$ cat config.mk
export PLATFORM = asap7
export DESIGN_NAME = pic_instr_sequencer_flat
export DESIGN_NICKNAME = d
export VERILOG_FILES = /design/src/rtl/pic_instr_sequencer_pkg.sv /design/src/rtl/pic_instr_sequencer_if.sv /design/src/rtl/pic_instr_sequencer_return_stack.sv /design/src/rtl/pic_instr_sequencer.sv /design/src/flat_wrapper.sv
export SDC_FILE = /design/constraint.sdc
export NUM_CORES = 1
export LEC_CHECK = 0
export BUFFER_PORTS_ARGS = -buffer_cell BUFx2_ASAP7_75t_R
export CAP_MARGIN = 40
export CORE_AREA = 1 1 17.9 18.1
export CORNER = BC
export CTS_BUF_LIST = BUFx4_ASAP7_75t_R
export CTS_CLUSTER_SIZE = 10
export DETAILED_ROUTE_END_ITERATION = 8
export DIE_AREA = 0 0 18.9 19.1
export SLEW_MARGIN = 20
export SYNTH_ARGS = -nofsm -noshare
export SYNTH_HDL_FRONTEND = slang
export SYNTH_HIERARCHICAL = 1
export SYNTH_MINIMUM_KEEP_SIZE = 0
export SYNTH_SLANG_ARGS = --single-unit
$ cat constraint.sdc
# times in ps, capacitances in fF
create_clock -name clk -period 500 [get_ports clk]
set_input_delay 75 -clock clk [delete_from_list [all_inputs] [get_ports clk]]
set_output_delay 75 -clock clk [all_outputs]
set_load 1 [all_outputs]
$ cat src/rtl/pic_instr_sequencer_pkg.sv
// Shared definitions for the PIC16-style instruction sequencer and its ALU.
// Contents:
//   alu_op_e         - ALU operation codes driven on alu_op
//   *_MASK / *_PAT   - 14-bit opcode match patterns for the decoded subset
//   instr_class_e    - decoded instruction class used by the sequencer
//   decode_instr()   - maps a raw instruction word onto instr_class_e
package pic_instr_sequencer_pkg;

    // ALU operation codes; the ALU decodes the same enum.
    typedef enum logic [3:0] {
        ALU_NOP     = 4'h0,
        ALU_PASSLF  = 4'h1,
        ALU_BITTEST = 4'h2,
        ALU_INC     = 4'h3,
        ALU_DEC     = 4'h4
    } alu_op_e;

    // Standard PIC16 14-bit encodings (mask selects the fixed opcode bits).
    localparam logic [13:0] NOP_MASK    = 14'h3F9F;
    localparam logic [13:0] NOP_PAT     = 14'h0000;
    localparam logic [13:0] RETURN_PAT  = 14'h0008;
    localparam logic [13:0] LIT_MASK    = 14'h3C00;
    localparam logic [13:0] MOVLW_PAT   = 14'h3000;
    localparam logic [13:0] RETLW_PAT   = 14'h3400;
    localparam logic [13:0] BR_MASK     = 14'h3800;
    localparam logic [13:0] CALL_PAT    = 14'h2000;
    localparam logic [13:0] GOTO_PAT    = 14'h2800;
    localparam logic [13:0] BIT_MASK    = 14'h3C00;
    localparam logic [13:0] BTFSC_PAT   = 14'h1800;
    localparam logic [13:0] BTFSS_PAT   = 14'h1C00;
    localparam logic [13:0] BYTE_MASK   = 14'h3F00;
    localparam logic [13:0] DECFSZ_PAT  = 14'h0B00;
    localparam logic [13:0] INCFSZ_PAT  = 14'h0F00;

    // Bit position of the destination select (d) in byte-oriented ops.
    localparam int D_BIT = 7;

    typedef enum logic [3:0] {
        IC_NOP    = 4'd0,
        IC_MOVLW  = 4'd1,
        IC_RETLW  = 4'd2,
        IC_GOTO   = 4'd3,
        IC_CALL   = 4'd4,
        IC_RETURN = 4'd5,
        IC_BTFSC  = 4'd6,
        IC_BTFSS  = 4'd7,
        IC_DECFSZ = 4'd8,
        IC_INCFSZ = 4'd9
    } instr_class_e;

    // Anything outside the supported subset executes as a NOP.
    function automatic instr_class_e decode_instr(input logic [13:0] instr);
        instr_class_e cls;
        if ((instr & NOP_MASK) == NOP_PAT) begin
            cls = IC_NOP;
        end else if (instr == RETURN_PAT) begin
            cls = IC_RETURN;
        end else if ((instr & LIT_MASK) == MOVLW_PAT) begin
            cls = IC_MOVLW;
        end else if ((instr & LIT_MASK) == RETLW_PAT) begin
            cls = IC_RETLW;
        end else if ((instr & BR_MASK) == CALL_PAT) begin
            cls = IC_CALL;
        end else if ((instr & BR_MASK) == GOTO_PAT) begin
            cls = IC_GOTO;
        end else if ((instr & BIT_MASK) == BTFSC_PAT) begin
            cls = IC_BTFSC;
        end else if ((instr & BIT_MASK) == BTFSS_PAT) begin
            cls = IC_BTFSS;
        end else if ((instr & BYTE_MASK) == DECFSZ_PAT) begin
            cls = IC_DECFSZ;
        end else if ((instr & BYTE_MASK) == INCFSZ_PAT) begin
            cls = IC_INCFSZ;
        end else begin
            cls = IC_NOP;
        end
        return cls;
    endfunction

endpackage

$ cat src/rtl/pic_instr_sequencer_if.sv
// Bus between the instruction sequencer and the core datapath.
// master (sequencer): reads hold, instr_current, skip_taken;
//                     drives ALU/W strobes, fetch strobes, pc, fetch_addr,
//                     q_phase, in_flush and the stack_ovf/stack_unf pulses.
// slave (datapath):   the mirror image.
interface pic_instr_sequencer_if
    import pic_instr_sequencer_pkg::*;
#(
    parameter int PC_W     = 13,
    parameter int Q_PHASES = 4
);
    localparam int QW = $clog2(Q_PHASES);

    logic            hold;
    logic [13:0]     instr_current;
    logic            skip_taken;
    logic            alu_sel_l;
    alu_op_e         alu_op;
    logic            alu_status_wr_en;
    logic            w_reg_wr_en;
    logic            instr_rd_en;
    logic            instr_flush;
    logic [PC_W-1:0] pc;
    logic [PC_W-1:0] fetch_addr;
    logic [QW-1:0]   q_phase;
    logic            in_flush;
    logic            stack_ovf;
    logic            stack_unf;

    modport master (
        input  hold, instr_current, skip_taken,
        output alu_sel_l, alu_op, alu_status_wr_en, w_reg_wr_en,
               instr_rd_en, instr_flush, pc, fetch_addr, q_phase,
               in_flush, stack_ovf, stack_unf
    );

    modport slave (
        output hold, instr_current, skip_taken,
        input  alu_sel_l, alu_op, alu_status_wr_en, w_reg_wr_en,
               instr_rd_en, instr_flush, pc, fetch_addr, q_phase,
               in_flush, stack_ovf, stack_unf
    );

endinterface

$ cat src/rtl/pic_instr_sequencer_return_stack.sv
// Circular hardware return stack.
// Ports: clk, rst (sync, active-high), push, pop, din (return address in),
//        dout (top-of-stack, combinational), ovf (push while full),
//        unf (pop while empty).
// The pointer always wraps; the count saturates at STACK_DEPTH so that a
// push onto a full stack silently overwrites the oldest entry and a pop
// from an empty stack still returns whatever sits below the pointer.
module return_stack #(
    parameter int PC_W        = 13,
    parameter int STACK_DEPTH = 8
) (
    input  logic            clk,
    input  logic            rst,
    input  logic            push,
    input  logic            pop,
    input  logic [PC_W-1:0] din,
    output logic [PC_W-1:0] dout,
    output logic            ovf,
    output logic            unf
);
    localparam int PW = $clog2(STACK_DEPTH);
    localparam int CW = PW + 1;
    localparam logic [CW-1:0] FULL_COUNT = CW'(STACK_DEPTH);

    logic [PC_W-1:0] mem_r [STACK_DEPTH];
    logic [PW-1:0]   ptr_r;
    logic [PW-1:0]   ptr_dec_s;
    logic [CW-1:0]   count_r;
    logic            full_s;
    logic            empty_s;

    assign ptr_dec_s = ptr_r - PW'(1);
    assign full_s    = (count_r == FULL_COUNT);
    assign empty_s   = (count_r == CW'(0));
    assign dout      = mem_r[ptr_dec_s];
    assign ovf       = push & full_s;
    assign unf       = pop & ~push & empty_s;

    // Pointer and occupancy count; push takes priority if both are raised.
    always_ff @(posedge clk) begin
        if (rst) begin
            ptr_r   <= {PW{1'b0}};
            count_r <= {CW{1'b0}};
        end else if (push) begin
            ptr_r   <= ptr_r + PW'(1);
            count_r <= full_s ? count_r : count_r + CW'(1);
        end else if (pop) begin
            ptr_r   <= ptr_dec_s;
            count_r <= empty_s ? count_r : count_r - CW'(1);
        end else begin
            ptr_r   <= ptr_r;
            count_r <= count_r;
        end
    end

    // Entry storage; contents are not reset.
    always_ff @(posedge clk) begin
        if (push && !rst) begin
            mem_r[ptr_r] <= din;
        end
    end

endmodule

$ cat src/rtl/pic_instr_sequencer.sv
// PIC16-style instruction sequencer.
// Ports: clk, rst (sync, active-high), bus (pic_instr_sequencer_if.master).
// Each instruction takes Q_PHASES clocks. Phase 1 drives the ALU/W strobes
// for the instruction in the external instruction register; the last phase
// either fetches sequentially (pc+1) or redirects (GOTO/CALL/RETURN/RETLW/
// taken skip), in which case the instruction register is flushed and one
// forced-NOP cycle follows whose last phase fetches from the new pc.
module pic_instr_sequencer
    import pic_instr_sequencer_pkg::*;
#(
    parameter int              PC_W         = 13,
    parameter int              STACK_DEPTH  = 8,
    parameter int              Q_PHASES     = 4,
    parameter logic [PC_W-1:0] RESET_VECTOR = {PC_W{1'b0}}
) (
    input logic                  clk,
    input logic                  rst,
    pic_instr_sequencer_if.master bus
);
    localparam int QW = $clog2(Q_PHASES);
    localparam logic [QW-1:0] LAST_PHASE = QW'(Q_PHASES - 1);
    localparam logic [QW-1:0] ALU_PHASE  = QW'(1);

    logic [QW-1:0]   q_phase_r;
    logic [QW-1:0]   q_phase_nxt_s;
    logic [PC_W-1:0] pc_r;
    logic [PC_W-1:0] pc_nxt_s;
    logic            in_flush_r;
    logic            in_flush_nxt_s;

    logic            run_s;
    logic            last_s;
    logic            alu_s;
    instr_class_e    class_s;
    logic [PC_W-1:0] pc_plus1_s;
    logic [PC_W-1:0] pc_plus2_s;
    logic [PC_W-1:0] jump_tgt_s;
    logic            push_s;
    logic            pop_s;
    logic            redirect_s;
    logic            seq_fetch_s;
    logic [PC_W-1:0] pop_data_s;
    logic            ovf_s;
    logic            unf_s;

    // Reset and hold both silence every strobe and freeze all state.
    assign run_s      = ~bus.hold & ~rst;
    assign last_s     = (q_phase_r == LAST_PHASE);
    assign alu_s      = (q_phase_r == ALU_PHASE);
    assign class_s    = decode_instr(bus.instr_current);
    assign pc_plus1_s = pc_r + PC_W'(1);
    assign pc_plus2_s = pc_r + PC_W'(2);
    assign jump_tgt_s = PC_W'(bus.instr_current[10:0]);

    return_stack #(
        .PC_W        (PC_W),
        .STACK_DEPTH (STACK_DEPTH)
    ) u_stack (
        .clk  (clk),
        .rst  (rst),
        .push (push_s),
        .pop  (pop_s),
        .din  (pc_plus1_s),
        .dout (pop_data_s),
        .ovf  (ovf_s),
        .unf  (unf_s)
    );

    // State register: phase counter, program counter, forced-NOP flag.
    always_ff @(posedge clk) begin
        if (rst) begin
            q_phase_r  <= {QW{1'b0}};
            pc_r       <= RESET_VECTOR;
            in_flush_r <= 1'b0;
        end else begin
            q_phase_r  <= q_phase_nxt_s;
            pc_r       <= pc_nxt_s;
            in_flush_r <= in_flush_nxt_s;
        end
    end

    // Next-state logic: phase advance and last-phase pc/stack decisions.
    always_comb begin
        q_phase_nxt_s  = q_phase_r;
        pc_nxt_s       = pc_r;
        in_flush_nxt_s = in_flush_r;
        push_s         = 1'b0;
        pop_s          = 1'b0;
        redirect_s     = 1'b0;
        seq_fetch_s    = 1'b0;
        if (run_s) begin
            q_phase_nxt_s = last_s ? {QW{1'b0}} : q_phase_r + QW'(1);
            if (last_s && in_flush_r) begin
                // End of forced NOP: refill from the already-updated pc.
                seq_fetch_s    = 1'b1;
                in_flush_nxt_s = 1'b0;
            end else if (last_s) begin
                case (class_s)
                    IC_GOTO: begin
                        redirect_s     = 1'b1;
                        pc_nxt_s       = jump_tgt_s;
                        in_flush_nxt_s = 1'b1;
                    end
                    IC_CALL: begin
                        redirect_s     = 1'b1;
                        push_s         = 1'b1;
                        pc_nxt_s       = jump_tgt_s;
                        in_flush_nxt_s = 1'b1;
                    end
                    IC_RETURN, IC_RETLW: begin
                        redirect_s     = 1'b1;
                        pop_s          = 1'b1;
                        pc_nxt_s       = pop_data_s;
                        in_flush_nxt_s = 1'b1;
                    end
                    IC_BTFSC, IC_BTFSS, IC_DECFSZ, IC_INCFSZ: begin
                        if (bus.skip_taken) begin
                            redirect_s     = 1'b1;
                            pc_nxt_s       = pc_plus2_s;
                            in_flush_nxt_s = 1'b1;
                        end else begin
                            seq_fetch_s = 1'b1;
                            pc_nxt_s    = pc_plus1_s;
                        end
                    end
                    default: begin
                        seq_fetch_s = 1'b1;
                        pc_nxt_s    = pc_plus1_s;
                    end
                endcase
            end else begin
                pc_nxt_s = pc_r;
            end
        end else begin
            q_phase_nxt_s = q_phase_r;
        end
    end

    // Output logic: ALU-phase strobes and last-phase fetch/flush strobes.
    always_comb begin
        bus.alu_sel_l        = 1'b0;
        bus.alu_op           = ALU_NOP;
        bus.alu_status_wr_en = 1'b0;   // none of the decoded subset updates STATUS
        bus.w_reg_wr_en      = 1'b0;
        bus.instr_rd_en      = seq_fetch_s;
        bus.instr_flush      = redirect_s;
        bus.fetch_addr       = in_flush_r ? pc_r : pc_plus1_s;
        if (run_s && alu_s && !in_flush_r) begin
            case (class_s)
                IC_MOVLW, IC_RETLW: begin
                    bus.alu_sel_l   = 1'b1;
                    bus.alu_op      = ALU_PASSLF;
                    bus.w_reg_wr_en = 1'b1;
                end
                IC_BTFSC, IC_BTFSS: begin
                    bus.alu_op = ALU_BITTEST;
                end
                IC_DECFSZ: begin
                    bus.alu_op      = ALU_DEC;
                    bus.w_reg_wr_en = ~bus.instr_current[D_BIT];
                end
                IC_INCFSZ: begin
                    bus.alu_op      = ALU_INC;
                    bus.w_reg_wr_en = ~bus.instr_current[D_BIT];
                end
                default: begin
                    bus.alu_op = ALU_NOP;
                end
            endcase
        end else begin
            bus.alu_op = ALU_NOP;
        end
    end

    assign bus.pc        = pc_r;
    assign bus.q_phase   = q_phase_r;
    assign bus.in_flush  = in_flush_r;
    assign bus.stack_ovf = ovf_s;
    assign bus.stack_unf = unf_s;

endmodule

$ cat src/flat_wrapper.sv
// flat-port wrapper written by rule: the top's interface ports become plain ports
module pic_instr_sequencer_flat import pic_instr_sequencer_pkg::*;
#(
    parameter int              PC_W         = 13,
    parameter int              STACK_DEPTH  = 8,
    parameter int              Q_PHASES     = 4,
    parameter logic [PC_W-1:0] RESET_VECTOR = {PC_W{1'b0}}
)
  (clk, rst, bus_hold, bus_instr_current, bus_skip_taken, bus_alu_sel_l, bus_alu_op, bus_alu_status_wr_en, bus_w_reg_wr_en, bus_instr_rd_en, bus_instr_flush, bus_pc, bus_fetch_addr, bus_q_phase, bus_in_flush, bus_stack_ovf, bus_stack_unf);
  pic_instr_sequencer_if #(.PC_W(PC_W), .Q_PHASES(Q_PHASES)) bus_i ();
  input logic clk;
  input logic rst;
  input wire logic [$bits(bus_i.hold)-1:0] bus_hold;
  input wire logic [$bits(bus_i.instr_current)-1:0] bus_instr_current;
  input wire logic [$bits(bus_i.skip_taken)-1:0] bus_skip_taken;
  output wire logic [$bits(bus_i.alu_sel_l)-1:0] bus_alu_sel_l;
  output wire logic [$bits(bus_i.alu_op)-1:0] bus_alu_op;
  output wire logic [$bits(bus_i.alu_status_wr_en)-1:0] bus_alu_status_wr_en;
  output wire logic [$bits(bus_i.w_reg_wr_en)-1:0] bus_w_reg_wr_en;
  output wire logic [$bits(bus_i.instr_rd_en)-1:0] bus_instr_rd_en;
  output wire logic [$bits(bus_i.instr_flush)-1:0] bus_instr_flush;
  output wire logic [$bits(bus_i.pc)-1:0] bus_pc;
  output wire logic [$bits(bus_i.fetch_addr)-1:0] bus_fetch_addr;
  output wire logic [$bits(bus_i.q_phase)-1:0] bus_q_phase;
  output wire logic [$bits(bus_i.in_flush)-1:0] bus_in_flush;
  output wire logic [$bits(bus_i.stack_ovf)-1:0] bus_stack_ovf;
  output wire logic [$bits(bus_i.stack_unf)-1:0] bus_stack_unf;
  assign bus_i.hold = bus_hold;
  assign bus_i.instr_current = bus_instr_current;
  assign bus_i.skip_taken = bus_skip_taken;
  assign bus_alu_sel_l = bus_i.alu_sel_l;
  assign bus_alu_op = bus_i.alu_op;
  assign bus_alu_status_wr_en = bus_i.alu_status_wr_en;
  assign bus_w_reg_wr_en = bus_i.w_reg_wr_en;
  assign bus_instr_rd_en = bus_i.instr_rd_en;
  assign bus_instr_flush = bus_i.instr_flush;
  assign bus_pc = bus_i.pc;
  assign bus_fetch_addr = bus_i.fetch_addr;
  assign bus_q_phase = bus_i.q_phase;
  assign bus_in_flush = bus_i.in_flush;
  assign bus_stack_ovf = bus_i.stack_ovf;
  assign bus_stack_unf = bus_i.stack_unf;
  pic_instr_sequencer #(.PC_W(PC_W), .STACK_DEPTH(STACK_DEPTH), .Q_PHASES(Q_PHASES), .RESET_VECTOR(RESET_VECTOR)) u_core (.clk(clk), .rst(rst), .bus(bus_i));
endmodule
$ cat asap7_excerpts/config.mk
# Excerpt of asap7/config.mk
# A value set with ?= is a default, which the design's own settings replace.
export DONT_USE_CELLS          = *x1p*_ASAP7* *xp*_ASAP7*
export DONT_USE_CELLS          += SDF* ICG*
export PLACE_DENSITY ?= 0.60
export MIN_ROUTING_LAYER       ?= M2
export MIN_CLK_ROUTING_LAYER   ?= M4
export MAX_ROUTING_LAYER       ?= M7
$ cat asap7_excerpts/tech.lef
# Excerpt of asap7/lef/asap7_tech_1x_201209.lef
LAYER M1
  TYPE ROUTING ;
  DIRECTION VERTICAL ;
  PITCH 0.036 ;
  WIDTH 0.018 ;
END M1
LAYER M2
  TYPE ROUTING ;
  DIRECTION HORIZONTAL ;
  WIDTH 0.018 ;
  PITCH 0.045 0.036 ;
END M2
LAYER M3
  TYPE ROUTING ;
  DIRECTION VERTICAL ;
  PITCH 0.036 ;
  WIDTH 0.018 ;
END M3
LAYER M4
  TYPE ROUTING ;
  DIRECTION HORIZONTAL ;
  PITCH 0.048 ;
  WIDTH 0.024 ;
END M4
LAYER M5
  TYPE ROUTING ;
  DIRECTION VERTICAL ;
  PITCH 0.048 ;
  WIDTH 0.024 ;
END M5
LAYER M6
  TYPE ROUTING ;
  DIRECTION HORIZONTAL ;
  PITCH 0.064 ;
  WIDTH 0.032 ;
END M6
LAYER M7
  TYPE ROUTING ;
  DIRECTION VERTICAL ;
  PITCH 0.064 ;
  WIDTH 0.032 ;
  TYPE ROUTING ;
  DIRECTION VERTICAL ;
END M7
# Excerpt of asap7/lef/asap7sc7p5t_28_R_1x_220121a.lef
SITE asap7sc7p5t
  CLASS CORE ;
  SIZE 0.054 BY 0.270 ;
END asap7sc7p5t
$ cat asap7_excerpts/setRC.tcl
# Excerpt of asap7/setRC.tcl
# kohm/um and fF/um, for estimates until the routed wires are extracted.
set_layer_rc -layer M2 -resistance 4.62311E-02 -capacitance 1.84542E-01
set_layer_rc -layer M3 -resistance 3.63251E-02 -capacitance 1.53955E-01
set_layer_rc -layer M4 -resistance 2.03083E-02 -capacitance 1.89434E-01
set_layer_rc -layer M5 -resistance 1.93005E-02 -capacitance 1.71593E-01
set_layer_rc -layer M6 -resistance 1.18619E-02 -capacitance 1.76146E-01
set_layer_rc -layer M7 -resistance 1.25311E-02 -capacitance 1.47030E-01
set_wire_rc -signal -resistance 3.23151E-02 -capacitance 1.73323E-01
set_wire_rc -clock -resistance 5.13971E-02 -capacitance 1.44549E-01
$ cat asap7_excerpts/cells.lib
/* Parts of the Liberty data used for synthesis and timing (excerpt, values as in the source). It
   holds, for a selection of cell families, the type with the most instances after synthesis of run
   1. It also covers part of the worst setup path after layout of run 1. Delay tables are given for
   some arcs of that path, cut to the rows and columns near its slews and loads. All files have the
   units and conditions of the first. Other cells, attributes and tables are omitted. */
/* asap7/lib/NLDM/asap7sc7p5t_AO_RVT_FF_nldm_211120.lib.gz */
library (asap7sc7p5t_AO_RVT_FF_nldm_211120) {
  delay_model : table_lookup;
  capacitive_load_unit (1,ff);
  leakage_power_unit : "1pW";
  time_unit : "1ps";
  voltage_unit : "1V";
  input_threshold_pct_fall : 50;
  input_threshold_pct_rise : 50;
  nom_temperature : 0;
  nom_voltage : 0.77;
  output_threshold_pct_fall : 50;
  output_threshold_pct_rise : 50;
  slew_lower_threshold_pct_fall : 10;
  slew_lower_threshold_pct_rise : 10;
  slew_upper_threshold_pct_fall : 90;
  slew_upper_threshold_pct_rise : 90;
  operating_conditions (PVT_0P77V_0C) {
    process : 1;
    temperature : 0;
    voltage : 0.77;
  }
  lu_table_template (delay_template_7x7_x1) {
    variable_1 : input_net_transition;
    variable_2 : total_output_net_capacitance;
  }
  cell (AO21x1_ASAP7_75t_R) {
    area : 0.08748;
    pin (Y) {
      direction : output;
      function : "(A1 * A2) + (B)";
      timing () {
        related_pin : "A2";
        timing_sense : positive_unate;
        timing_type : combinational;
        cell_fall (delay_template_7x7_x1) {
          index_1 ("20, 40, 80");
          index_2 ("0.72, 1.44, 2.88");
          values ( \
            "17.4909, 19.6835, 23.4778", \
            "21.1703, 23.4258, 27.2584", \
            "26.5069, 28.8672, 32.8303" \
          );
        }
      }
    }
    pin (A1) {
      direction : input;
      capacitance : 0.620008;
    }
    pin (A2) {
      direction : input;
      capacitance : 0.634173;
    }
    pin (B) {
      direction : input;
      capacitance : 0.634463;
    }
  }
}
/* asap7/lib/NLDM/asap7sc7p5t_INVBUF_RVT_FF_nldm_220122.lib.gz */
library (asap7sc7p5t_INVBUF_RVT_FF_nldm_211120) {
  lu_table_template (delay_template_7x7_x1) {
    variable_1 : input_net_transition;
    variable_2 : total_output_net_capacitance;
  }
  cell (BUFx2_ASAP7_75t_R) {
    area : 0.0729;
    pin (Y) {
      direction : output;
      function : "A";
      timing () {
        related_pin : "A";
        timing_sense : positive_unate;
        timing_type : combinational;
        cell_fall (delay_template_7x7_x1) {
          index_1 ("5, 10, 20");
          index_2 ("1.44, 2.88, 5.76");
          values ( \
            "13.3951, 15.6055, 19.421", \
            "15.033, 17.2451, 21.0313", \
            "18.1586, 20.3794, 24.1683" \
          );
        }
      }
    }
    pin (A) {
      direction : input;
      capacitance : 0.577042;
    }
  }
}
/* asap7/lib/NLDM/asap7sc7p5t_OA_RVT_FF_nldm_211120.lib.gz */
library (asap7sc7p5t_OA_RVT_FF_nldm_211120) {
  cell (OA21x2_ASAP7_75t_R) {
    area : 0.10206;
    leakage_power () {
      value : 118.393;
    }
    pin (Y) {
      direction : output;
      function : "(A1 * B) + (A2 * B)";
    }
    pin (A1) {
      direction : input;
      capacitance : 0.618357;
    }
    pin (A2) {
      direction : input;
      capacitance : 0.64849;
    }
    pin (B) {
      direction : input;
      capacitance : 0.636321;
    }
  }
}
/* asap7/lib/NLDM/asap7sc7p5t_SIMPLE_RVT_FF_nldm_211120.lib.gz */
library (asap7sc7p5t_SIMPLE_RVT_FF_nldm_250407) {
  lu_table_template (delay_template_7x7) {
    variable_1 : input_net_transition;
    variable_2 : total_output_net_capacitance;
  }
  cell (NAND2x1_ASAP7_75t_R) {
    area : 0.08748;
    cell_leakage_power : 73.0228;
    leakage_power () {
      value : 73.0228;
    }
    pin (Y) {
      direction : output;
      function : "(!A) + (!B)";
    }
    pin (A) {
      direction : input;
      capacitance : 1.07898;
    }
    pin (B) {
      direction : input;
      capacitance : 1.08055;
    }
  }
  cell (OR4x1_ASAP7_75t_R) {
    area : 0.10206;
    pin (Y) {
      direction : output;
      function : "(A) + (B) + (C) + (D)";
      timing () {
        related_pin : "C";
        timing_sense : positive_unate;
        timing_type : combinational;
        cell_fall (delay_template_7x7) {
          index_1 ("20, 40, 80, 160");
          index_2 ("0.72, 1.44, 2.88, 5.76, 11.52, 23.04");
          values ( \
            "27.6714, 30.5369, 35.2469, 43.1719, 57.2928, 84.2386", \
            "30.6466, 33.6204, 38.3894, 46.3987, 60.5524, 87.5018", \
            "35.292, 38.3431, 43.2666, 51.441, 65.8672, 92.9728", \
            "43.4682, 46.7068, 51.8352, 60.2463, 74.8031, 102.075" \
          );
        }
      }
      timing () {
        related_pin : "D";
        timing_sense : positive_unate;
        timing_type : combinational;
        cell_fall (delay_template_7x7) {
          index_1 ("40, 80");
          index_2 ("5.76, 11.52");
          values ( \
            "45.8455, 59.9948", \
            "49.6212, 63.9987" \
          );
        }
      }
    }
    pin (A) {
      direction : input;
      capacitance : 0.65693;
    }
    pin (B) {
      direction : input;
      capacitance : 0.613645;
    }
    pin (C) {
      direction : input;
      capacitance : 0.612334;
    }
    pin (D) {
      direction : input;
      capacitance : 0.630443;
    }
  }
}
/* asap7/lib/NLDM/asap7sc7p5t_SEQ_RVT_FF_nldm_220123.lib */
library (asap7sc7p5t_SEQ_RVT_FF_nldm_220123) {
  lu_table_template (delay_template_7x7) {
    variable_1 : input_net_transition;
    variable_2 : total_output_net_capacitance;
  }
  cell (DFFHQNx1_ASAP7_75t_R) {
    area : 0.2916;
    leakage_power () {
      value : 150.698;
    }
    pin (QN) {
      direction : output;
      function : "IQN";
      timing () {
        related_pin : "CLK";
        timing_sense : non_unate;
        timing_type : rising_edge;
        cell_fall (delay_template_7x7) {
          index_1 ("10, 20");
          index_2 ("2.88, 5.76, 11.52, 23.04");
          values ( \
            "43.095, 51.954, 66.7169, 93.9906", \
            "45.8049, 54.6668, 69.46, 96.7046" \
          );
        }
      }
    }
    pin (CLK) {
      direction : input;
      capacitance : 0.52201;
    }
    pin (D) {
      direction : input;
      capacitance : 0.62135;
    }
    ff (IQN,IQNN) {
      clocked_on : "CLK";
      next_state : "!D";
    }
  }
}
# Cells and area after synthesis of run 1, for the excerpt's cell types
[synth_cell_usage] lib_cell="NAND2x1" count=133 total_area_um2=11.635
[synth_cell_usage] lib_cell="DFFHQNx1" count=127 total_area_um2=37.033
[synth_cell_usage] lib_cell="OA21x2" count=122 total_area_um2=12.451
[synth_cell_usage] lib_cell="AO21x1" count=46 total_area_um2=4.024
[synth_cell_usage] lib_cell="BUFx2" count=33 total_area_um2=2.406
[synth_cell_usage] lib_cell="OR4x1" count=8 total_area_um2=0.816
[synth_cell_usage] lib_cell="other types (36)" count=350 total_area_um2=35.561
[synth_cell_usage] lib_cell="total" count=819 total_area_um2=103.926

# Worst setup path after layout of run 1, arc by arc
# Extracted parasitics: loads include the wires, and delays are computed at the effective capacitance, not at the whole load.
[layout_launch] path_type="reg-to-output" launch_clk_at_ps=54.7
[layout_arcs] lib_cell="DFFHQNx1" pins="CLK->QN" edge_in_out="rise->fall" input_wire_delay_ps=0.0 input_transition_ps=18.3 load_cap_fF=7.75 arc_delay_ps=58.9 out_arrival_ps=113.5
[layout_arcs] lib_cell="OR4x1" pins="C->Y" edge_in_out="fall->fall" input_wire_delay_ps=0.9 input_transition_ps=49.9 load_cap_fF=7.30 arc_delay_ps=50.6 out_arrival_ps=165.0
[layout_arcs] lib_cell="OR4x1" pins="D->Y" edge_in_out="fall->fall" input_wire_delay_ps=1.9 input_transition_ps=45.4 load_cap_fF=5.92 arc_delay_ps=46.4 out_arrival_ps=213.2
[layout_arcs] lib_cell="OR4x1" pins="C->Y" edge_in_out="fall->fall" input_wire_delay_ps=0.2 input_transition_ps=37.2 load_cap_fF=0.95 arc_delay_ps=31.1 out_arrival_ps=244.6
[layout_arcs] lib_cell="XNOR2x2" pins="B->Y" edge_in_out="fall->fall" input_wire_delay_ps=0.1 input_transition_ps=11.7 load_cap_fF=11.48 arc_delay_ps=30.7 out_arrival_ps=275.3
[layout_arcs] lib_cell="AO21x1" pins="A2->Y" edge_in_out="fall->fall" input_wire_delay_ps=0.4 input_transition_ps=37.3 load_cap_fF=0.71 arc_delay_ps=20.6 out_arrival_ps=296.4
[layout_arcs] lib_cell="BUFx2" pins="A->Y" edge_in_out="fall->fall" input_wire_delay_ps=0.1 input_transition_ps=7.8 load_cap_fF=1.21 arc_delay_ps=13.9 out_arrival_ps=310.4
[layout_capture] arrival_time_ps=310.5 t_required_ps=425.0 setup_slack_ps=114.5

==> results of run 1 <==
power breakdown:
| group | switching, mW | internal, mW | total [mW] |
|---|---|---|---|
| clock network | 0.172 | 0.101 | 0.273 |
| logic | 0.0163 | 0.0138 | 0.0302 |
| registers | 0.00199 | 0.383 | 0.385 |
| total | 0.191 | 0.498 | 0.689 |
cells in the final DEF, fill, tap and decap left out, types with 11 or more instances in the layout:
| cell type | count |
|---|---|
| NAND2x1_ASAP7_75t_R | 133 |
| DFFHQNx1_ASAP7_75t_R | 126 |
| OA21x2_ASAP7_75t_R | 122 |
| INVx1_ASAP7_75t_R | 70 |
| BUFx2_ASAP7_75t_R | 55 |
| AO21x1_ASAP7_75t_R | 46 |
| OA211x2_ASAP7_75t_R | 46 |
| NOR2x1_ASAP7_75t_R | 27 |
| OR3x1_ASAP7_75t_R | 26 |
| OAI21x1_ASAP7_75t_R | 23 |
| XNOR2x2_ASAP7_75t_R | 22 |
| OR2x2_ASAP7_75t_R | 20 |
| BUFx4_ASAP7_75t_R | 17 |
| AND2x2_ASAP7_75t_R | 17 |
| AO221x1_ASAP7_75t_R | 13 |
| AND3x1_ASAP7_75t_R | 11 |
routing by layer:
metal  track usage (%)  part of all wire, %  up-vias
M1                   -                    -     2826
M2                19.1                   46     4017
M3                14.2                   46      316
M4                1.84                  6.1       39
M5                1.28                  1.5        0
M6                   0                    0        0
M7                   0                    0        -
final timing paths:
check | start | end
min reg2reg | u_core/u_stack/mem_r[1][0] | u_core/u_stack/mem_r[1][0]
max | u_core/bus.pc[3] | bus_fetch_addr[12]
min | u_core/u_stack/mem_r[1][0] | u_core/u_stack/mem_r[1][0]
max reg2reg | u_core/bus.q_phase[0] | u_core/u_stack/mem_r[1][9]
registers in the layout, summed over array words and instances, names as in the netlist:
register	flops
u_core/u_stack/count_r	4
u_core/bus.pc	13
u_core/u_stack/ptr_r	3
u_core/bus.q_phase	2
u_core/u_stack/mem_r	104
u_core/bus.in_flush	1
cell families (layout without fill, tap and decap cells):
group                    Yosys count  after routing  share of synthesized area [%]
AO/OA/AOI/OAI                    267            267                           27.8
XOR/XNOR                          27             27                           4.19
adder cells (fa/ha/maj)            1              1                          0.196
buffers and inverters            137            171                           9.33
flip-flops                       127            127                           35.6
other                              1              2                         0.0421
AND/OR/NAND/NOR                  259            259                           22.8
synth_stat cells:
master	instances
AOI211x1_ASAP7_75t_R	1
AO222x2_ASAP7_75t_R	4
INVx3_ASAP7_75t_R	1
BUFx3_ASAP7_75t_R	14
AND4x1_ASAP7_75t_R	3
NOR2x1_ASAP7_75t_R	27
AOI21x1_ASAP7_75t_R	3
AND2x2_ASAP7_75t_R	17
OR3x1_ASAP7_75t_R	26
AO22x1_ASAP7_75t_R	1
AO21x1_ASAP7_75t_R	46
AND3x1_ASAP7_75t_R	11
FAx1_ASAP7_75t_R	1
OAI21x1_ASAP7_75t_R	23
OR4x1_ASAP7_75t_R	8
DFFHQNx1_ASAP7_75t_R	127
NOR3x1_ASAP7_75t_R	2
AO221x1_ASAP7_75t_R	13
BUFx2_ASAP7_75t_R	33
AOI22x1_ASAP7_75t_R	3
INVx1_ASAP7_75t_R	70
INVx2_ASAP7_75t_R	1
XOR2x2_ASAP7_75t_R	3
NOR3x2_ASAP7_75t_R	1
BUFx6f_ASAP7_75t_R	7
AOI221x1_ASAP7_75t_R	1
OA21x2_ASAP7_75t_R	122
BUFx12f_ASAP7_75t_R	4
AND5x1_ASAP7_75t_R	1
OA211x2_ASAP7_75t_R	46
TIELOx1_ASAP7_75t_R	1
OAI22x1_ASAP7_75t_R	1
AND5x2_ASAP7_75t_R	1
AO32x1_ASAP7_75t_R	3
XNOR2x2_ASAP7_75t_R	22
OR5x2_ASAP7_75t_R	1
INVx5_ASAP7_75t_R	1
NAND2x1_ASAP7_75t_R	133
BUFx4f_ASAP7_75t_R	6
OR5x1_ASAP7_75t_R	8
XNOR2x1_ASAP7_75t_R	2
OR2x2_ASAP7_75t_R	20
final cells by class:
| type | instances | area [sq um] |
|---|---|---|
| tie cells | 2 | 0.0875 |
| fillers | 1417 | 176 |
| clock buffers | 17 | 1.74 |
| multi-input cells | 554 | 57.2 |
| well taps | 126 | 3.67 |
| inverters | 73 | 3.30 |
| repair buffers | 66 | 5.26 |
| clock inverters | 15 | 2.00 |
| flip-flops and latches | 127 | 37.0 |
through the flow:
step	std cells	setup slack [ps]	power, mW	utilization (%)
finish	980	115	0.689	38.5
global route	980	104	0.703	38.5
floorplan	820	173	0.423	-
global placement	946	101	0.431	37.0
CTS	978	113	0.692	38.3
detailed placement	946	98.3	0.431	37.0
worst reg2reg max path, stage by stage (launching register included):
cell and delay, ps:
DFFHQNx1_ASAP7_75t_R 44, OR3x1_ASAP7_75t_R 29, NOR2x1_ASAP7_75t_R 17, AND2x2_ASAP7_75t_R 36, AND3x1_ASAP7_75t_R 50, INVx5_ASAP7_75t_R 21
OR5x1_ASAP7_75t_R 102, NAND2x1_ASAP7_75t_R 32, OA21x2_ASAP7_75t_R 19
==> impl_metrics.csv, run 1 <==
group,metric,value,unit
outcome,status,"completed",
route,final_antenna_net_count,0,
logic_synthesis,synth-seq-cells,127,
floorplanning,die_w,18.9,microns
timing,rsz0062_at_grt,"no",
timing,fmax,2.59,GHz
route,m3_wire_length,1040,microns
floorplanning,fp.coreArea,287,sq um
timing,clock_skew,4.73,ps
setup_path,worst-r2r-setup-slack,141,ps
setup_path,worst-setup-path-type,"reg2out",
power,vdd_ir_drop_max,0.00187,V
worst_hold_path,min_path_type,"reg2reg",
floorplanning,die_area,361,sq um
clock_tree,clk_latency,56,ps
route,postRouteWirelength,2240,microns
logic_synthesis,yosys.cell_types.count,42,
setup_path,timing.critical_path.buf_inv,1,
clock_tree,cts_tree,"done",
route,wl_per_cell,2.28,microns
logic_synthesis,syn-instance-count,819,
timing,finalMaxSlewViolations,0,
clock_tree,cts-buffers-inserted,17,
logic_synthesis,synth_seq_area_share,35.6,%
timing,worst-slew-pin-transition,172,ps
route,dr_total_vias,7198,
timing,layout_min_cycle_time,385,ps
cells_and_area,final_cell_area,110,sq um
setup_path,slowest_stage,"DFFHQNx1_ASAP7_75t_R",
route,route.detailed.drc,0,
setup_path,critPathCaptureType,"primary output",
timing,number_of_failing_setup_endpoints_in_the_final_timing_report,0,
clock_tree,cts_buffer_depth,2,
timing,whs,44.8,ps
logic_synthesis,syn_area,104,sq um
setup_path,critical_path_peak_fanout,10,
timing,max-slew-margin-rel,46.3,%
logic_synthesis,synth_top_cells_by_area,"DFFHQNx1_ASAP7_75t_R 36%, OA21x2_ASAP7_75t_R 12%, NAND2x1_ASAP7_75t_R 11%, OA211x2_ASAP7_75t_R 5.2%, AO21x1_ASAP7_75t_R 3.9%",
setup_path,critPathRequiredTime,425,ps
placed_design,placement_stage_cell_area,106,sq um
placed_design,port_buffer_count,55,
floorplanning,floorplan.initialDensity,36.3,%
logic_synthesis,synth_top_area_share,35.6,%
cells_and_area,post_route_cells_drive_above_1_share,39.7,%
setup_path,timing.critical_path.cells,"OR4x1 > OR4x1 > OR4x1 > XNOR2x2 > AO21x1 > BUFx2",
clock_tree,tritoncts_num_sinks,127,
setup_path,timing.reg2reg.worst_path_depth,8,
worst_hold_path,holdPathStages,2,
global_routing,grt_pass1_wl,3420,microns
clock_tree,cts.repair_timing.setup_buffer_count,0,
clock_tree,cts_hold_buf,0,
route,m2_length,1030,microns
route,detailed_route_iter0_violations,148,
global_routing,grt_remaining_overflow,0,
timing,final.setup.tns,0,ps
setup_path,worst_setup_path_start_kind,"flip-flop",
cells_and_area,diodes,0,
floorplanning,rows,63,
logic_synthesis,synth.yosys.warnings,34,
timing,finalCritPeriodShare,77.1,%
placed_design,hpwl,1510,microns
placed_design,globalplace.congestion,0.580,
setup_path,critPathMaxStageDelay,59,ps
clock_tree,clock_tree.htree_level_count,4,
cells_and_area,final_net_count,860,
clock_tree,clk_pin_slew_worst_paths,19,ps
setup_path,crit_top_cell,"OR4x1_ASAP7_75t_R",
setup_path,cp_num_cells,6,
setup_path,crit_path_dat,310,ps
global_routing,grt_max_degree,63,
route,m4_wirelength,137,microns
power,cellPowerDensity,6250,nW/um^2
route,vias_per_cell,7.34,
floorplanning,io_pins,58,
route,drt_first_pass_iters,4,
cells_and_area,flow.area_growth_from_synthesis,6.09,%
flow_run,drv_cap,0,
logic_synthesis,netlist.top_cell.by_area,"DFFHQNx1_ASAP7_75t_R",
clock_tree,clk_root_buffer_cell,"BUFx4_ASAP7_75t_R",
clock_tree,cts_repair_resize_count,0,
setup_path,cp_top_family,"simple AND/OR/NAND/NOR gates",
global_routing,vias_in_the_first_global_route,6331,
global_routing,gr-usage-all-layers,7.49,%
logic_synthesis,syn-mean-instance-area,0.127,sq um
power,leakage,80.7,nW
timing,final-hold-violation-count,0,
floorplanning,die_h,19.1,microns
(Power assumes the default switching activity.)
==> inputs of run 2 (changes only) <==
Clock period 500 ps to 380 ps, I/O delays scaled along.
==> run 2 against run 1 <==
Clock power increased by 38%. Sequential power increased by 31%. Largest power group unchanged. Wire length is 1.8% lower. Power grew 34%. Sequential share of layout area decreased by 0.53 points. Core utilization rose by 0.62 points. Sequential cell count is the same. Clock skew is 2.9 ps higher. Non-clock buffer count increased by 11. Global-route usage hardly changed. Die area did not move. Highest routed layer unchanged. Combinational power grew 33%.
==> impl_metrics.csv, run 2 (synthesis results as in run 1) <==
group,metric,value,unit
cells_and_area,most-common-layout-cells,"133 x NAND2x1_ASAP7_75t_R, 126 x DFFHQNx1_ASAP7_75t_R, 122 x OA21x2_ASAP7_75t_R, 70 x INVx1_ASAP7_75t_R, 55 x BUFx2_ASAP7_75t_R",
setup_path,timing.critical_path.cells,"OR4x1 > OR4x1 > OR4x1 > XNOR2x2 > AO21x1 > BUFx2",
power,power.total,0.924,mW
power,seq_power_share,54.8,%
power,combPwrFrac,4.4,%
clock_tree,cts_tree,"done",
route,postRouteWirelength,2200,microns
cells_and_area,postLayoutCoreUtil,39.1,%
clock_tree,tritoncts_num_sinks,127,
timing,whs,31.0,ps
route,route.detailed.drc,0,
setup_path,crit_top_cell,"OR4x1_ASAP7_75t_R",
timing,worst-slew-pin-transition,147,ps
clock_tree,cts_hold_buf,0,
route,drt_first_pass_iters,4,
setup_path,cp_top_family,"simple AND/OR/NAND/NOR gates",
timing,max-slew-margin-rel,54.2,%
floorplanning,die_w,18.9,microns
floorplanning,fp.coreArea,287,sq um
route,dr_total_vias,7217,
power,power.net_switching,0.264,mW
placed_design,port_buffer_count,55,
route,vias_per_cell,7.28,
floorplanning,io_pins,58,
clock_tree,cts.repair_timing.setup_buffer_count,0,
clock_tree,clk_root_buffer_cell,"BUFx4_ASAP7_75t_R",
placed_design,globalplace.congestion,0.584,
route,final_antenna_net_count,0,
clock_tree,clk_pin_slew_worst_paths,21,ps
global_routing,grt_pass1_wl,3400,microns
global_routing,grt_max_degree,43,
power,clockPowerShare,40.8,%
floorplanning,floorplan.initialDensity,36.3,%
power,cellInternalPower,0.660,mW
floorplanning,die_area,361,sq um
placed_design,placement_stage_cell_area,107,sq um
setup_path,critPathCaptureType,"primary output",
power,vdd_ir_drop_max,0.00250,V
setup_path,critical_path_peak_fanout,10,
cells_and_area,registers.top_by_ff_count,"u_core/u_stack/mem_r",
setup_path,slowest_stage,"DFFHQNx1_ASAP7_75t_R",
timing,fmax,2.74,GHz
setup_path,crit_path_dat,309,ps
clock_tree,cts_buffer_depth,2,
cells_and_area,post_route_cells_drive_above_1_share,40.5,%
setup_path,worst_setup_path_start_kind,"flip-flop",
flow_run,drv_cap,0,
cells_and_area,mostFrequentLayoutCell,"NAND2x1_ASAP7_75t_R",
worst_hold_path,min_path_type,"in2reg",
power,leakage,82.0,nW
timing,number_of_failing_setup_endpoints_in_the_final_timing_report,0,
clock_tree,clk_latency,59,ps
route,wl_per_cell,2.22,microns
outcome,status,"completed",
setup_path,critPathRequiredTime,323,ps
power,cellPowerDensity,8240,nW/um^2
cells_and_area,final_net_count,871,
floorplanning,rows,63,
cells_and_area,flow.area_growth_from_synthesis,7.80,%
clock_tree,cts-buffers-inserted,17,
route,detailed_route_iter0_violations,204,
setup_path,worst-setup-path-type,"reg2out",
timing,rsz0062_at_grt,"no",
setup_path,timing.critical_path.buf_inv,1,
global_routing,grt_remaining_overflow,0,
timing,finalCritPeriodShare,96.2,%
power,sw_frac_of_total,28.6,%
clock_tree,cts_repair_resize_count,0,
timing,final.setup.tns,0,ps
floorplanning,die_h,19.1,microns
global_routing,vias_in_the_first_global_route,6394,
clock_tree,clock_tree.htree_level_count,4,
global_routing,gr-usage-all-layers,7.47,%
timing,finalMaxSlewViolations,0,
cells_and_area,final_cell_area,112,sq um
setup_path,critPathMaxStageDelay,59,ps
timing,clock_skew,7.60,ps
placed_design,hpwl,1500,microns
timing,final-hold-violation-count,0,
timing,layout_min_cycle_time,366,ps
cells_and_area,diodes,0,
cells_and_area,largest_register_ffs,104,
[run 2: changes by cell type in the layout (fill, tap and decap cells not counted), moves of 2 or more]
| cell | before | now |
|---|---|---|
| BUFx6f_ASAP7_75t_R | 1 | 3 |
| INVx5_ASAP7_75t_R | 5 | 2 |
| BUFx10_ASAP7_75t_R | 2 | 0 |
| CKINVDCx5p33_ASAP7_75t_R | 3 | 5 |
| BUFx3_ASAP7_75t_R | 8 | 19 |
[run 2: per-layer routing]
metal	GRT usage [%]	up-vias	share of wire, %	wire length (microns)
M7	0	-	0	0
M6	0	0	0	0
M5	1.69	0	1.8	40
M4	1.91	43	6.2	137
M3	14.1	329	46	1020
M2	18.7	3997	46	1000
M1	-	2848	-	-
[run 2: power groups by stage]
stage               Clock, mW  Combinational [mW]  Sequential [mW]
CTS                     0.381              0.0400            0.506
floorplan                   0              0.0294            0.527
finish                  0.377              0.0402            0.506
detailed placement          0              0.0399            0.527
global placement            0              0.0401            0.527
global route            0.398              0.0419            0.506
[run 2: tightest hold or removal path, cell delays in order]
cell and delay [ps]:
BUFx2_ASAP7_75t_R 13, XOR2x2_ASAP7_75t_R 18, AND2x2_ASAP7_75t_R 12
[run 2: layout make-up]
class | count | area (sq um)
Tap cell | 126 | 3.67
Tie cell | 2 | 0.0875
Inverter | 73 | 3.30
Timing Repair Buffer | 77 | 6.11
Clock buffer | 17 | 1.74
Multi-Input combinational cell | 554 | 57.2
Clock inverter | 15 | 2.93
Fill cell | 1401 | 175
Sequential cell | 127 | 37.0
[run 2: worst paths after layout]
path | endpoint | startpoint | depth (start not counted) | slack (ps)
max reg2reg | u_core/bus.pc[9] | u_core/u_stack/ptr_r[0] | 8 | 78
max | bus_fetch_addr[12] | u_core/bus.pc[3] | 6 | 14
min | u_core/bus.q_phase[0] | bus_hold | 3 | 31
min reg2reg | u_core/u_stack/mem_r[5][7] | u_core/u_stack/mem_r[5][7] | 2 | 45
[run 2: stage by stage]
step	instances	setup WS [ps]
after floorplan	820	71.0
after global placement	959	72.0
after detailed placement	959	70.9
after CTS	991	12.5
after global routing	991	3.49
final	991	14.5
==> inputs of run 3 (changes only) <==
Settings changed: RECOVER_POWER set to 100.
==> run 3 against run 2 <==
Via count fell by 0.50%. Sequential share of layout area rose by 0.21 points. Clock skew barely moved. Clock-buffer cell count did not move. Sequential power barely moved. Clock power barely moved. First-iteration DRC count fell by 2.5%. Maximum frequency fell by 0.33%. Power fell by 0.18%. Combinational power fell by 2%. Wire length fell by 0.41%.
==> impl_metrics.csv, run 3 (synthesis results as in run 1) <==
group,metric,value,unit
outcome,status,"completed",
route,m4_wirelength,162,microns
floorplanning,die_area,361,sq um
placed_design,placedCellCount,959,
cells_and_area,post_route_cells_drive_above_1_share,39.9,%
cells_and_area,regArea,37.0,sq um
setup_path,critPathRequiredTime,323,ps
timing,worst-slew-pin-transition,180,ps
floorplanning,floorplan.initialDensity,36.3,%
clock_tree,cts_hold_buf,0,
cells_and_area,most-common-layout-cells,"133 x NAND2x1_ASAP7_75t_R, 126 x DFFHQNx1_ASAP7_75t_R, 122 x OA21x2_ASAP7_75t_R, 72 x BUFx2_ASAP7_75t_R, 72 x INVx1_ASAP7_75t_R",
floorplanning,fp.coreArea,287,sq um
power,cellPowerDensity,8280,nW/um^2
cells_and_area,registers.top_by_ff_count,"u_core/u_stack/mem_r",
timing,finalCritPeriodShare,96.5,%
clock_tree,clk_latency,59,ps
route,postRouteWirelength,2190,microns
floorplanning,rows,63,
timing,finalMaxSlewViolations,0,
global_routing,grt_pass1_wl,3400,microns
timing,max-slew-margin-rel,43.8,%
setup_path,worst-setup-path-type,"reg2out",
placed_design,port_buffer_count,55,
route,drt_first_pass_iters,4,
route,m3_wire_length,1020,microns
flow_run,drv_cap,0,
floorplanning,io_pins,58,
route,m2_length,966,microns
placed_design,globalplace.congestion,0.584,
setup_path,critical_path_peak_fanout,10,
clock_tree,clock_tree.htree_level_count,4,
power,leakage,80.6,nW
route,detailed_route_iter0_violations,199,
cells_and_area,flow.area_growth_from_synthesis,7.13,%
cells_and_area,final_net_count,871,
route,wl_per_cell,2.21,microns
global_routing,gr-usage-all-layers,7.47,%
timing,fmax,2.73,GHz
cells_and_area,largest_register_ffs,104,
route,dr_total_vias,7181,
placed_design,hpwl,1500,microns
global_routing,grt_max_degree,43,
clock_tree,cts_tree,"done",
clock_tree,clk_pin_slew_worst_paths,21,ps
cells_and_area,combined_area_of_the_multi_input_logic_cells,56.8,sq um
cells_and_area,mostFrequentLayoutCell,"NAND2x1_ASAP7_75t_R",
floorplanning,die_h,19.1,microns
cells_and_area,fin_cells,991,
timing,clock_skew,7.56,ps
setup_path,worst_setup_path_start_kind,"flip-flop",
route,route.detailed.drc,0,
power,vdd_ir_drop_max,0.00250,V
route,final_antenna_net_count,0,
setup_path,crit_path_dat,310,ps
timing,rsz0062_at_grt,"no",
timing,number_of_failing_setup_endpoints_in_the_final_timing_report,0,
timing,final-hold-violation-count,0,
timing,final.setup.tns,0,ps
timing,layout_min_cycle_time,367,ps
global_routing,vias_in_the_first_global_route,6394,
clock_tree,tritoncts_num_sinks,127,
cells_and_area,diodes,0,
worst_hold_path,min_path_type,"in2reg",
clock_tree,cts_repair_resize_count,0,
route,vias_per_cell,7.25,
setup_path,critPathCaptureType,"primary output",
power,power.total,0.922,mW
clock_tree,cts-buffers-inserted,17,
clock_tree,cts.repair_timing.setup_buffer_count,0,
floorplanning,die_w,18.9,microns
cells_and_area,fillerInstances,1406,
clock_tree,clk_root_buffer_cell,"BUFx4_ASAP7_75t_R",
global_routing,grt_remaining_overflow,0,
clock_tree,cts_buffer_depth,2,
run 3: critical path, cell delays in order (launching register included):
cell and delay [ps]:
DFFHQNx1_ASAP7_75t_R 59, OR4x1_ASAP7_75t_R 50, OR4x1_ASAP7_75t_R 46, OR4x1_ASAP7_75t_R 31
XNOR2x2_ASAP7_75t_R 30, AO21x1_ASAP7_75t_R 19, BUFx2_ASAP7_75t_R 14
run 3: layout make-up:
type / count / share of cell area, %
Tap cell: 126 / 3.30
Timing Repair Buffer: 77 / 5.21
Tie cell: 2 / 0.0786
Multi-Input combinational cell: 554 / 51.0
Clock inverter: 15 / 2.63
Clock buffer: 17 / 1.56
Inverter: 73 / 2.89
Sequential cell: 127 / 33.3
run 3: path summary, 6_finish.rpt:
path / startpoint / to / slack [ps] / depth (start not counted)
hold reg to reg: u_core/u_stack/mem_r[1][1] / u_core/u_stack/mem_r[1][1] / 45 / 2
setup reg to reg: u_core/bus.q_phase[0] / u_core/u_stack/mem_r[2][8] / 63 / 9
setup / recovery: u_core/bus.pc[3] / bus_fetch_addr[12] / 13 / 6
hold / removal: bus_hold / u_core/bus.q_phase[0] / 31 / 3
run 3: routing by layer:
layer  global-route usage [%]  part of all wire [%]  vias to the layer above
M5                       1.69                   1.8                        0
M4                       1.91                   7.4                       41
M3                       14.1                    47                      344
M1                          -                     -                     2850
M2                       18.7                    44                     3946
M6                          0                     0                        0
M7                          0                     0                        -
run 3: power breakdown:
group	total, mW	internal (mW)	switching (mW)
Clock	0.376	0.138	0.238
Combinational	0.0395	0.0182	0.0212
Sequential	0.506	0.504	0.00278
run 3: per-stage QoR:
| step | util [%] | instance area [sq um] | hold WS, ps | setup WS, ps |
|---|---|---|---|---|
| after detailed placement | 37.5 | 107 | 44.3 | 70.9 |
| after global placement | 37.5 | 107 | 44.3 | 72.0 |
| after global routing | 38.8 | 111 | 26.6 | 3.43 |
| after floorplan | - | 104 | 43.6 | 71.0 |
| final | 38.8 | 111 | 30.9 | 13.3 |
| after CTS | 39.1 | 112 | 28.3 | 12.5 |
